==> src/rtl/shared_resource_arbiter.sv <==
// Round-robin arbiter that issues one requester operand per cycle into a
// pipelined 16x16 multiplier and returns tagged results on a shared bus.
module shared_resource_arbiter #(
    parameter int unsigned NUM_REQ = 2,
    parameter int unsigned LATENCY = 3
) (
    input  logic                   clk,
    input  logic                   reset,
    input  logic [NUM_REQ-1:0]     arbiter_req,
    input  logic [32*NUM_REQ-1:0]  resource_input,
    input  logic [NUM_REQ-1:0]     in_valid_to_resource,
    input  logic                   in_flush,
    output logic [NUM_REQ-1:0]     arbiter_grant,
    output logic [31:0]            resource_output,
    output logic [NUM_REQ-1:0]     out_valid_from_resource,
    output logic                   busy,
    output logic [15:0]            op_count
);

    localparam int unsigned PTR_W  = (NUM_REQ > 1) ? $clog2(NUM_REQ) : 1;
    localparam int unsigned DATA_W = 32;
    localparam int unsigned OPND_W = 16;
    localparam int unsigned CNT_W  = 16;

    logic [PTR_W-1:0]   ptr_q, ptr_d;
    logic [NUM_REQ-1:0] eligible;
    logic [PTR_W-1:0]   scan_idx;
    logic [PTR_W-1:0]   grant_idx;
    logic               accept;
    logic [DATA_W-1:0]  operand;
    logic [DATA_W-1:0]  product;

    logic [LATENCY-1:0] valid_q, valid_d;
    logic [PTR_W-1:0]   tag_q  [LATENCY];
    logic [PTR_W-1:0]   tag_d  [LATENCY];
    logic [DATA_W-1:0]  data_q [LATENCY];
    logic [DATA_W-1:0]  data_d [LATENCY];
    logic [CNT_W-1:0]   op_count_q, op_count_d;

    // Round-robin search for the first eligible requester starting at ptr
    always_comb begin
        arbiter_grant = '0;
        grant_idx     = '0;
        scan_idx      = '0;
        accept        = 1'b0;
        eligible      = arbiter_req & in_valid_to_resource;
        if (!reset && !in_flush) begin
            for (int unsigned j = 0; j < NUM_REQ; j++) begin
                scan_idx = PTR_W'((32'(ptr_q) + j) % NUM_REQ);
                if (!accept && eligible[scan_idx]) begin
                    accept                  = 1'b1;
                    grant_idx               = scan_idx;
                    arbiter_grant[scan_idx] = 1'b1;
                end
            end
        end
    end

    // Select the granted operand and form the full-width product
    always_comb begin
        operand = '0;
        for (int unsigned j = 0; j < NUM_REQ; j++) begin
            if (arbiter_grant[j]) begin
                operand = resource_input[j*32 +: 32];
            end
        end
        product = DATA_W'(operand[31:16]) * DATA_W'(operand[OPND_W-1:0]);
    end

    // Next state: pointer advance, stage shift, flush, completion count
    always_comb begin
        ptr_d = ptr_q;
        if (accept) begin
            ptr_d = PTR_W'((32'(grant_idx) + 1) % NUM_REQ);
        end

        valid_d    = '0;
        valid_d[0] = accept;
        tag_d[0]   = grant_idx;
        for (int unsigned i = 1; i < LATENCY; i++) begin
            valid_d[i] = valid_q[i-1];
            tag_d[i]   = tag_q[i-1];
        end
        if (in_flush) begin
            valid_d = '0;
        end

        // Data only moves with a live operation so the output bus holds otherwise
        data_d[0] = valid_d[0] ? product : data_q[0];
        for (int unsigned i = 1; i < LATENCY; i++) begin
            data_d[i] = valid_d[i] ? data_q[i-1] : data_q[i];
        end

        op_count_d = op_count_q + CNT_W'(valid_d[LATENCY-1]);
    end

    // State registers with synchronous reset
    always_ff @(posedge clk) begin
        if (reset) begin
            ptr_q      <= '0;
            valid_q    <= '0;
            op_count_q <= '0;
            for (int unsigned i = 0; i < LATENCY; i++) begin
                tag_q[i]  <= '0;
                data_q[i] <= '0;
            end
        end else begin
            ptr_q      <= ptr_d;
            valid_q    <= valid_d;
            op_count_q <= op_count_d;
            for (int unsigned i = 0; i < LATENCY; i++) begin
                tag_q[i]  <= tag_d[i];
                data_q[i] <= data_d[i];
            end
        end
    end

    // Steer the last-stage result back to its originator
    always_comb begin
        out_valid_from_resource = '0;
        if (valid_q[LATENCY-1]) begin
            out_valid_from_resource[tag_q[LATENCY-1]] = 1'b1;
        end
    end

    assign resource_output = data_q[LATENCY-1];
    assign busy            = |valid_q;
    assign op_count        = op_count_q;

endmodule
==> config.mk <==
export PLATFORM = ihp-sg13g2
export DESIGN_NAME = shared_resource_arbiter
export DESIGN_NICKNAME = d
export VERILOG_FILES = /design/src/rtl/shared_resource_arbiter.sv
export SDC_FILE = /design/constraint.sdc
export NUM_CORES = 1
export LEC_CHECK = 0
export ABC_AREA = 0
export BUFFER_PORTS_ARGS = -buffer_cell sg13g2_buf_2
export CAP_MARGIN = 30
export CORE_MARGIN = 20
export CORE_UTILIZATION = 40
export CTS_CLUSTER_SIZE = 6
export DETAILED_ROUTE_END_ITERATION = 7
export SYNTH_ARGS = -nofsm -noshare
export SYNTH_HDL_FRONTEND = slang
export SYNTH_SLANG_ARGS = --single-unit
==> constraint.sdc <==
create_clock -name clk -period 13.22 [get_ports clk]
set_clock_uncertainty 0.05 [all_clocks]
set_input_delay 1.322 -clock clk [delete_from_list [all_inputs] [get_ports clk]]
set_output_delay 1.322 -clock clk [all_outputs]
set_load 0.005 [all_outputs]
Word-level counts from Yosys, hierarchy flattened
Memory sizes are Yosys's and may differ from the RTL's.
Index checks and enable logic that the tools add are counted.
Word-level totals
  register bits: 20
  memory bits (writable): 99
  input bits: 71
  output and inout port bits: 53
  word-level logic and storage cells: 69
  memories kept: 2
Cells by class
  add/subtract/negate cells: 3
  multiply operators: 1
  order comparisons: 6
  mux-type cells: 37
  bitwise logic cells: 8
  reductions and logical operators: 9
Memory list
  data_q: words 3, bits a word 32, rd ports 3, clocked after memory_dff 0, write ports 3, line 36  | logic [DATA_W-1:0] data_q [LATENCY];
  tag_q: words 3, bits a word 1, rd ports 3, clocked after memory_dff 0, write ports 3, line 34  | logic [PTR_W-1:0] tag_q [LATENCY];
Operators by type and width (count)
  $mux W32: 8
  $mul A16 B16 Y32: 1
  $mux W1: 20
  $add A16 B1 Y16: 1
  $mux W2: 5
  $lt A1 B2 Y1 const B: 3
  $or A1 B1 Y1: 6
  $logic_and A1 B1 Y1: 5
  $demux W1 S1: 3
  $ge A1 B1 Y1 const B: 3
  $logic_not A1 Y1: 3
  $mux W3: 1
  $reduce_or A3 Y1: 1
  $add A1 B1 Y1 const B: 2
  $and A2 B2 Y2: 1
  $or A2 B2 Y2: 1

Longest topological paths before layout
Gate-level depths: netlist (run 1).
  word-level depth: 14
  depth in mapped cells: 40
  depth with buffers taken out: 26

Worst setup path before layout (run 1)
No wires, ideal clock.
  path type: input -> register
  from: input port in_valid_to_resource[1]
  to: memory data_q[0][31]
  library setup time: 123 ps
  data arrival time: 5336 ps
  data required time: 13047 ps
  setup slack: 7710 ps
  cell stages on the path: 34
  path buffers: 8
  cell sequence: buf_8 buf_16 and2_2 buf_8 nand3_1 buf_4 a221oi_1 xor2_1 xnor2_1 o21ai_1 and4_1 buf_2 or3_1 buf_2 and2_1 buf_4 mux2_1 nor4_2 xor2_1 xnor2_1 a221oi_1 nor4_2 a221oi_1 buf_4 o21ai_1 and3_2 o21ai_1 a221oi_1 o21ai_1 a22oi_1 o21ai_1 and2_1 nor4_2 nor3_1
RTL lines
  start, declared: line 11  | input logic [NUM_REQ-1:0] in_valid_to_resource,
  end, declared: line 36

==> summary.md, run 1 <==
| Metric | Value |
|---|---|
| Worst path required time | 13.33 ns |
| Num Clock Sinks | 119 |
| DP Area | 35300 sq um |
| Clock-pin slew on the worst setup and hold paths | about 0.02 ns |
| Crit path capture type | register |
| DRC | 0 |
| Metal3 WL | ~40000 um |
| Arr. time, crit path | between 7 and 8 ns |
| Area grow syn2layout | 3.99% |
| Row count | 78 |
| Slew Limit Fails | 0 |
| Port buffer count | 123 |
| Final hold violation count | 0 |
| Number of vias per cell | 6.55 |
| Ratio of cells with drive above 1 in the final layout | 7.08% |
| Critical Path Start Type | primary input |
| Setup bufs post-CTS | 0 |
| CP delay by family, top | compound AO/OA/AOI/OAI gates |
| Fin nets | 3228 |
| Setup CP Type | primary input to register |
| # H-tree levels | 5 |
| Outcome | finished, violations left |
| Worst slew pin tran | 0.601 ns |
| Syn Inst Count | 3087 |
| Hold crit path type | register to register |
| First-pass GRT wire length | between 100000 and 150000 um |
| Power per cell area | 36.0 nW/um^2 |
| Final setup viols | 0 |
| Vias | around 21000 |
| Design area | around 38000 sq um |
| Final core occ | 42.5% |
| Seq cells post-synth | 119 |
| Ys flop type | dfrbpq_1 |
| IO Count | 124 |
| RSZ-0062 raised after global routing | no |
| GP Congestion | 0.557 |
| Post-CTS sizing | 0 |
| Initial core utilization | just over 40% |
| # diodes | 0 |
| CP max stage cell | a221oi_1 |
| F_max | 141 MHz |
| Synthesis Warnings | 3 |
| Max incr delay on CP | 0.51 ns |
| Post-route ant nets | 0 |
| Die Width | 341 um |
| Register area share after synthesis | about 16% |
| Post-DP HPWL | 70700 um |
| DR iter-0 viols | 1567 |
| Metal2 WL | between 30000 and 40000 um |
| TritonCTS clock tree | done |
| Largest net degree at the start of global routing | 17 |
| Root buf cell | buf_16 |
| Die area | 116000 sq um |
| Core Area | 88600 sq um |
| Gr ovfl total | 0 |
| Clock Latency Late Sink | 0.29 ns |
| # Max-Cap Violations | 0 |
| Router iterations before antenna repair | 5 |
| Post-Synthesis Cell Area | around 36000 sq um |
| Tapcell count | 0 |
| Initial antenna violation count | 0 |
| Num CTS Buffers | about 50 |
| Leak Pwr | 3310 nW |
| Metal4 Routed Length | 5160 um |
| Slew HR | 76.0% |
| Final Cycle Share | 53.6% |
| Peak VDD IR | roughly 1500 uV |
| CP max FO | 8 |
| Synth unique cells | 40 |
| Mean post-synth cell area | 11.7 sq um |
| GRT Util Overall | 9.18% |
| Fin Setup TNS | 0 ns |
| Die Height | about 340 um |
| Number of global-route vias before repair | 19970 |
| Max-fanout violation count | 1 |
| Max clock buf depth | 3 |
| Hold buffer count at CTS | 0 |
| Final min period | 7.08 ns |
| Worst path bufs/invs | 5 |
| DRT Wirelength | 84200 um |
| Wirelength per Cell | between 20 and 30 um |
| Failing checks | fanout limit |
## worst paths after layout
check	from	end	slack, ns	cells after the start
hold / removal	tag_q[0][1]	tag_q[0][2]	0.21	1
setup / recovery	in_valid_to_resource[0]	data_q[0][30]	6.14	31
hold reg to reg	tag_q[0][1]	tag_q[0][2]	0.21	1
setup reg to reg	ptr_q	data_q[0][30]	6.86	30
## final cells by class
cell class / instances / area, sq um
inverter: 40 / 218
sequential: 119 / 5830
tie: 119 / 864
multi-input combinational: 2540 / 26100
timing repair buffer: 288 / 2310
clock buffer: 49 / 2220
fill: 5798 / 51000
clock inverter: 9 / 49.0
## sequential cells by signal, summed over array words and instances, names as in the netlist
register and flops:
op_count 16, valid_q 3, tag_q 3, ptr_q 1, data_q 96
## Yosys cell counts (2+ instances only)
cell type | number | area share, %
nor3_2 | 24 | 1.1
o21ai_1 | 215 | 5.4
dfrbpq_1 | 119 | 16
nand3_1 | 112 | 2.8
buf_4 | 41 | 1.6
and4_1 | 14 | 0.56
nor2_1 | 225 | 4.5
xnor2_1 | 338 | 14
nand2_1 | 514 | 10
nor4_2 | 4 | 0.24
buf_16 | 5 | 0.63
or4_1 | 4 | 0.16
nand4_1 | 45 | 1.4
a21o_1 | 100 | 3.5
and3_1 | 49 | 1.7
xor2_1 | 101 | 4.1
buf_8 | 34 | 2.2
nand3b_1 | 11 | 0.39
a22oi_1 | 78 | 2.3
or3_1 | 28 | 0.98
nor2_2 | 2 | 0.060
nor4_1 | 12 | 0.36
nand2b_1 | 49 | 1.2
nand2_2 | 4 | 0.12
a221oi_1 | 95 | 3.8
and2_1 | 56 | 1.4
nor3_1 | 94 | 2.4
a21oi_1 | 250 | 6.3
and3_2 | 11 | 0.39
nor2b_1 | 29 | 0.73
a21oi_2 | 4 | 0.16
mux2_1 | 20 | 1.0
buf_2 | 80 | 2.0
or2_1 | 49 | 1.2
buf_1 | 227 | 4.6
inv_1 | 40 | 0.60
## per-stage QoR
| step | cells | power [mW] | hold WS [ns] | setup WS (ns) |
|---|---|---|---|---|
| finish | 3164 | 1.35 | 0.206 | 6.14 |
| global route | 3164 | 1.39 | 0.218 | 5.61 |
| CTS | 3164 | 1.36 | 0.208 | 6.18 |
| detailed placement | 3106 | 0.642 | 0.205 | 5.89 |
| global placement | 3106 | 0.641 | 0.203 | 5.96 |
| floorplan | 3205 | 0.620 | 0.196 | 7.71 |
## cells in the final DEF, fill, tap and decap left out, types with 78 or more instances in the layout
master,instances
nand2_1,514
xnor2_1,338
a21oi_1,250
nor2_1,225
o21ai_1,215
buf_1,165
buf_2,123
dfrbpq_1,119
tiehi,119
nand3_1,112
xor2_1,101
a21o_1,100
a221oi_1,95
nor3_1,94
a22oi_1,78
## cells by family (layout without fill, tap and decap cells)
kind of cell / Yosys count / after routing / synth area share [%]
mux: 20 / 20 / 1.00
other cells: 1 / 119 / 0.0201
compound gates: 743 / 743 / 21.5
xor+xnor: 439 / 439 / 17.6
buf+inv: 427 / 386 / 11.7
simple gates: 1338 / 1338 / 32.1
flops: 119 / 119 / 16.1
## report_power, final
| group | switching, mW | internal [mW] |
|---|---|---|
| clock | 0.172 | 0.538 |
| combinational | 0.0972 | 0.0457 |
| sequential | 0.00236 | 0.497 |
| total | 0.271 | 1.08 |
## worst reg2reg max path: cells and delay by family, from the launching register on
family	cells	stage delay [ns]
AO/OA/AOI/OAI	11	2.28
AND/OR/NAND/NOR	10	1.67
XOR/XNOR	4	0.85
buffers and inverters	4	0.84
flip-flops	1	0.30
multiplexers	1	0.26
## metal layers
| metal | vias up | GRT usage (%) | part of all wire (%) |
|---|---|---|---|
| Metal5 | - | 0 | 0.28 |
| Metal4 | 29 | 0.302 | 6.1 |
| Metal1 | 10550 | - | - |
| Metal2 | 9451 | 21.1 | 46 |
| Metal3 | 683 | 15.9 | 47 |
No activity file was read; power rests on OpenSTA's default activity.
==> run 2, diff against run 1 <==
clock period = 6.14 ns   (was 13.22 ns; I/O delays follow)
==> summary.md, run 2 (same netlist as run 1, synthesis figures left out) <==
| Metric | Value |
|---|---|
| Ratio of cells with drive above 1 in the final layout | 7.60% (was 7.08%) |
| # Max-Cap Violations | 0 (unchanged) |
| F_max | between 150 and 200 MHz |
| R2r setup slk | 0.55 ns (was 6.86 ns) |
| Clock-pin slew on the worst setup and hold paths | 0.02 ns (about the same) |
| Worst path required time | 6.25 ns (was 13.33 ns) |
| Most common cell after layout, fill and taps aside | nand2_1 (unchanged) |
| Leak Pwr | 3290 nW (was 3310 nW) |
| Fill count | 5763 (was 5798) |
| Arr. time, crit path | 5.79 ns (was 7.19 ns) |
| First-pass GRT wire length | 130000 um (was 129000 um) |
| Switching power | 0.585 mW (was 0.271 mW) |
| Hold EP | tag_q[0][1] (was tag_q[0][2]) |
| Failing checks | fanout limit (unchanged) |
| Hold Crit Depth | 1 (unchanged) |
| Port buffer count | 123 (unchanged) |
| Clk pwr share | 52.3% (was 52.6%) |
| Clock Latency Late Sink | 0.29 ns (about the same) |
| Commonest non-fill, non-tap cells in the layout | 514 x nand2_1, 338 x xnor2_1, 248 x a21oi_1 (was 514 x nand2_1, 338 x xnor2_1, 250 x a21oi_1) |
| # diodes | 0 (unchanged) |
| Switching share of power | 20.0% (about the same) |
| Fin Setup TNS | 0 ns (unchanged) |
| Slew Limit Fails | 0 (unchanged) |
| Post-route ant nets | 0 (unchanged) |
| Max incr delay on CP | 0.33 ns (was 0.51 ns) |
| Hold crit path type | register to register (unchanged) |
| Outcome | finished, violations left (unchanged) |
| Slew HR | 77.6% (was 76.0%) |
| Peak VDD IR | 4310 uV (was 1500 uV) |
| DRC | 0 (unchanged) |
| Final hold violation count | 0 (unchanged) |
| Largest Register | data_q (unchanged) |
| Largest net degree at the start of global routing | 17 (unchanged) |
| Core Area | 88600 sq um (unchanged) |
| Number of global-route vias before repair | 20028 (was 19970) |
| IO Count | 124 (unchanged) |
| Tapcell count | 0 (unchanged) |
| Initial antenna violation count | 0 (unchanged) |
| Initial core utilization | 40.8% (unchanged) |
| Power per cell area | 76.5 nW/um^2 (was 36.0 nW/um^2) |
| Max-fanout violation count | 1 (unchanged) |
| Num Clock Sinks | 119 (unchanged) |
| Hold buffer count at CTS | 0 (unchanged) |
| Num CTS Buffers | 49 (unchanged) |
| Wirelength per Cell | 26.4 um (was 26.6 um) |
| Tot Pwr | 2.92 mW (was 1.35 mW) |
| TritonCTS clock tree | done (unchanged) |
| Worst slew pin tran | 0.562 ns (was 0.601 ns) |
| Setup CP Type | primary input to register (unchanged) |
| Metal2 Resource Use GR | 21.5% (was 21.1%) |
| Hold path startpoint | tag_q[0][0] (was tag_q[0][1]) |
| Reg-to-Reg End | data_q[0][30] (unchanged) |
| Row count | 78 (unchanged) |
| DR iter-0 viols | 1325 (was 1567) |
| Post-DP HPWL | 71500 um (was 70700 um) |
| Router iterations before antenna repair | 5 (unchanged) |
| Die area | 116000 sq um (unchanged) |
| Die Height | 341 um (unchanged) |
| DRT Wirelength | 85000 um (was 84200 um) |
| Critical Path Source | in_valid_to_resource[0] (unchanged) |
| CP max stage cell | a221oi_1 (unchanged) |
| RSZ-0062 raised after global routing | no (unchanged) |
| # H-tree levels | 5 (unchanged) |
| Number of vias per cell | 6.51 (was 6.55) |
| Critical Path Start Type | primary input (unchanged) |
| GRT Util Overall | 9.28% (was 9.18%) |
| Final setup viols | 0 (unchanged) |
| Largest register FFs | 96 (unchanged) |
| Die Width | 341 um (unchanged) |
| Final Cycle Share | 92.6% |
| Area grow syn2layout | 5.45% (was 3.99%) |
| Gr ovfl total | 0 (unchanged) |
| GR Layer Usage Metal4 | 0.414% (was 0.302%) |
| GR Util Metal3 | 15.8% (was 15.9%) |
| Max clock buf depth | 3 (unchanged) |
| FF-to-FF path depth | 32 (was 30) |
| Reg-to-Reg Start | ptr_q (unchanged) |
| Root buf cell | buf_16 (unchanged) |
| Crit path capture type | register (unchanged) |
| Fin nets | 3288 (was 3228) |
| CP max FO | 8 (unchanged) |
| Flop pwr share | 36.8% (about the same) |
| Final min period | 5.69 ns |
| Gr busiest metal | Metal2 (unchanged) |
| Vias | 20974 (was 20713) |
| Internal Power | 2.33 mW (was 1.08 mW) |
| GP Congestion | 0.572 (was 0.557) |
| Logic pwr share | 10.9% (was 10.6%) |
[run 2: area by class of cell]
cell class                      instances  area (sq um)  area share, %
Timing Repair Buffer                  348          2820           7.39
Multi-Input combinational cell       2540         26100           68.5
Clock buffer                           49          2220           5.83
Sequential cell                       119          5830           15.3
Tie cell                              119           864           2.26
Clock inverter                          9          49.0          0.128
Inverter                               40           218          0.571
[run 2: timing repair]
action	CTS	global route
setup buffers	0	14
endpoints found under the hold margin	0	0
resized for setup	0	5
endpoints found under the setup margin	0	7
[run 2: worst max path at each step]
stage	endpoint	slack [ns]	depth (start not counted)
floorplan	data_q[0][31]	1.34	34
global placement	data_q[0][29]	0.20	32
detailed placement	data_q[0][29]	0.09	31
CTS	data_q[0][29]	0.38	31
global route	data_q[0][29]	0.006	30
finish	data_q[0][30]	0.45	33
[run 2: power by group through the flow]
stage	sequential (mW)	clock, mW	combinational (mW)
after global placement	1.08	0	0.304
after detailed placement	1.08	0	0.305
after CTS	1.08	1.54	0.306
final	1.07	1.53	0.317
after global routing	1.08	1.58	0.346
after floorplan	1.08	0	0.256
[run 2: worst max-delay path, delay by kind of cell]
family	cells	cell delay (ns)
AO/OA/AOI/OAI	12	1.76
XOR/XNOR	9	1.70
buffers and inverters	7	0.92
AND/OR/NAND/NOR	5	0.79
[run 2: stage by stage]
step	hold slack [ns]	worst slack [ns]	cell area, sq um	util, %	std cells
3_5_place_dp	0.200	0.0898	35700	40.3	3152
4_1_cts	0.178	0.385	38000	42.9	3210
5_1_grt	0.214	0.00567	38100	43.1	3224
2_1_floorplan	0.196	1.34	37000	-	3205
6_report	0.203	0.455	38100	43.1	3224
3_3_place_gp	0.199	0.203	35700	40.3	3152
[run 2: per-layer routing]
layer   wire length, um  share of wire (%)  vias up
Metal3            39700                 47      759
Metal2            40000                 47     9503
Metal4             4940                5.8       39
Metal1                -                  -    10673
Metal5              387               0.46        -
==> run 3, diff against run 2 <==
CELL_PAD_IN_SITES_DETAIL_PLACEMENT = 1   (was unset)
CELL_PAD_IN_SITES_GLOBAL_PLACEMENT = 1   (was unset)
PLACE_DENSITY_LB_ADDON = 0.1   (was unset)
==> summary.md, run 3 (same netlist as run 1, synthesis figures left out) <==
| Metric | Value |
|---|---|
| Num Clock Sinks | 119 (unchanged) |
| Slew HR | 75.1% (was 77.6%) |
| Final WS setup | 0.408 ns (was 0.455 ns) |
| Max-fanout violation count | 1 (unchanged) |
| Initial antenna violation count | 0 (unchanged) |
| Port buffer count | 123 (unchanged) |
| Outcome | finished, violations left (unchanged) |
| Metal4 Routed Length | 3630 um (was 4940 um) |
| Worst path depth | 32 (was 33) |
| Area grow syn2layout | 6.61% (was 5.45%) |
| Crit path capture type | register (unchanged) |
| Switching share of power | 20.3% (was 20.0%) |
| RSZ-0062 raised after global routing | no (unchanged) |
| Metal2 WL | 50000 um (was 40000 um) |
| Row count | 78 (unchanged) |
| Final core occ | 43.5% (was 43.1%) |
| Num CTS Buffers | 49 (unchanged) |
| Max clock buf depth | 3 (unchanged) |
| Die Width | 341 um (unchanged) |
| GRT Util Overall | 10.7% (was 9.28%) |
| Clock Latency Late Sink | 0.29 ns (about the same) |
| Final Cycle Share | 93.3% (was 92.6%) |
| Final setup viols | 0 (unchanged) |
| Final hold violation count | 0 (unchanged) |
| IO Count | 124 (unchanged) |
| # H-tree levels | 5 (unchanged) |
| GP Congestion | 0.550 (was 0.572) |
| Power per cell area | 76.0 nW/um^2 (was 76.5 nW/um^2) |
| Die area | 116000 sq um (unchanged) |
| Clk pwr share | 52.1% (was 52.3%) |
| DP Area | 35800 sq um (was 35700 sq um) |
| CP max stage cell | a221oi_1 (unchanged) |
| Top cell by count, worst path | o21ai_1 |
| Final min period | 5.73 ns (was 5.69 ns) |
| Router iterations before antenna repair | 5 (unchanged) |
| # Max-Cap Violations | 0 (unchanged) |
| Die Height | 341 um (unchanged) |
| CP max FO | 8 (unchanged) |
| Largest net degree at the start of global routing | 17 (unchanged) |
| Most common cell after layout, fill and taps aside | nand2_1 (unchanged) |
| Tot Pwr | 2.93 mW (was 2.92 mW) |
| Hold Crit Depth | 1 (unchanged) |
| Setup CP Type | primary input to register (unchanged) |
| R2r setup slk | 0.50 ns (was 0.55 ns) |
| Metal3 WL | 44200 um (was 39700 um) |
| Post-route ant nets | 0 (unchanged) |
| FF-to-FF path depth | 28 (was 32) |
| Post-DP HPWL | 83100 um (was 71500 um) |
| Largest Register | data_q (unchanged) |
| Hold crit path type | register to register (unchanged) |
| Ratio of cells with drive above 1 in the final layout | 8.17% (was 7.60%) |
| Internal Power | 2.34 mW (was 2.33 mW) |
| DRT Wirelength | 97900 um (was 85000 um) |
| DR iter-0 viols | 1336 (was 1325) |
| Core Area | 88600 sq um (unchanged) |
| Arr. time, crit path | 5.84 ns (was 5.79 ns) |
| First-pass GRT wire length | 148000 um (was 130000 um) |
| Commonest non-fill, non-tap cells in the layout | 514 x nand2_1, 338 x xnor2_1, 248 x a21oi_1 (unchanged) |
| CP delay by family, top | compound AO/OA/AOI/OAI gates (unchanged) |
| DRC | 0 (unchanged) |
| Failing checks | fanout limit (unchanged) |
| Peak VDD IR | 2350 uV (was 4310 uV) |
| Root buf cell | buf_16 (unchanged) |
| Design area | 38600 sq um (was 38100 sq um) |
| Initial core utilization | 40.8% (unchanged) |
| Number of vias per cell | 6.50 (was 6.51) |
| Max incr delay on CP | 0.38 ns (was 0.33 ns) |
| Setup WS pre-CTS | -0.0409 ns (was 0.0898 ns) |
| Flop pwr share | 36.6% (was 36.8%) |
| Tapcell count | 0 (unchanged) |
| # diodes | 0 (unchanged) |
| Worst path required time | 6.25 ns (about the same) |
| Leak Pwr | 2960 nW (was 3290 nW) |
| Largest register FFs | 96 (unchanged) |
| Worst slew pin tran | 0.624 ns (was 0.562 ns) |
| F_max | 174 MHz (was 176 MHz) |
| Clock-pin slew on the worst setup and hold paths | 0.02 ns (about the same) |
| Number of global-route vias before repair | 21407 (was 20028) |
| Logic pwr share | 11.2% (was 10.9%) |
| Vias | 21241 (was 20974) |
| Worst path bufs/invs | 6 (was 7) |
| TritonCTS clock tree | done (unchanged) |
| Switching power | 0.594 mW (was 0.585 mW) |
| Fin nets | 3332 (was 3288) |
| Top sig layer | Metal5 (unchanged) |
| Critical Path Source | arbiter_req[0] (was in_valid_to_resource[0]) |
| Reg-to-Reg Start | ptr_q (unchanged) |
| Hold path startpoint | tag_q[0][0] (unchanged) |
| Slew Limit Fails | 0 (unchanged) |
| Gr ovfl total | 0 (unchanged) |
| Critical Path Start Type | primary input (unchanged) |
| Wirelength per Cell | 30.0 um (was 26.4 um) |
==> run 3: cell types whose count changed in the layout (fill, tap and decap cells not counted), sizes merged <==
cell,delta
buf,+44
==> run 3: final cells by class <==
cell class | count | area, sq um
Sequential cell | 119 | 5830
Clock buffer | 49 | 2220
Timing Repair Buffer | 392 | 3250
Inverter | 40 | 218
Clock inverter | 9 | 49.0
Tie cell | 119 | 864
Fill cell | 6793 | 50000
Multi-Input combinational cell | 2540 | 26100
==> run 3: per-stage QoR <==
stage                     hold slack, ns  TNS (ns)  std cells
after floorplan                    0.196         0       3205
after global placement             0.199         0       3161
after global routing               0.221         0       3268
after detailed placement           0.201   -0.0879       3161
after CTS                          0.206         0       3219
final                              0.205         0       3268
==> run 3: final timing paths <==
path | endpoint
worst max register to register | data_q[0][31]
worst min-delay path | tag_q[0][1]
worst min register to register | tag_q[0][1]
worst max-delay path | data_q[0][31]
==> run 3: per-layer routing <==
metal / track usage, % / vias to the layer above
Metal1: - / 10770
Metal2: 26.2 / 9980
Metal3: 17.3 / 486
Metal4: 0.138 / 5
Metal5: 0 / -
==> run 3: power by group through the flow <==
stage / registers, mW / logic, mW / clock network (mW)
finish: 1.07 / 0.330 / 1.53
global route: 1.07 / 0.363 / 1.59
CTS: 1.07 / 0.319 / 1.54
detailed placement: 1.08 / 0.318 / 0
global placement: 1.08 / 0.310 / 0
floorplan: 1.08 / 0.256 / 0
==> run 3: repair_timing <==
action,in CTS,in global routing
setup endpoints to repair,0,7
resized for setup,0,2
setup buffers,0,49
hold buffers,0,0
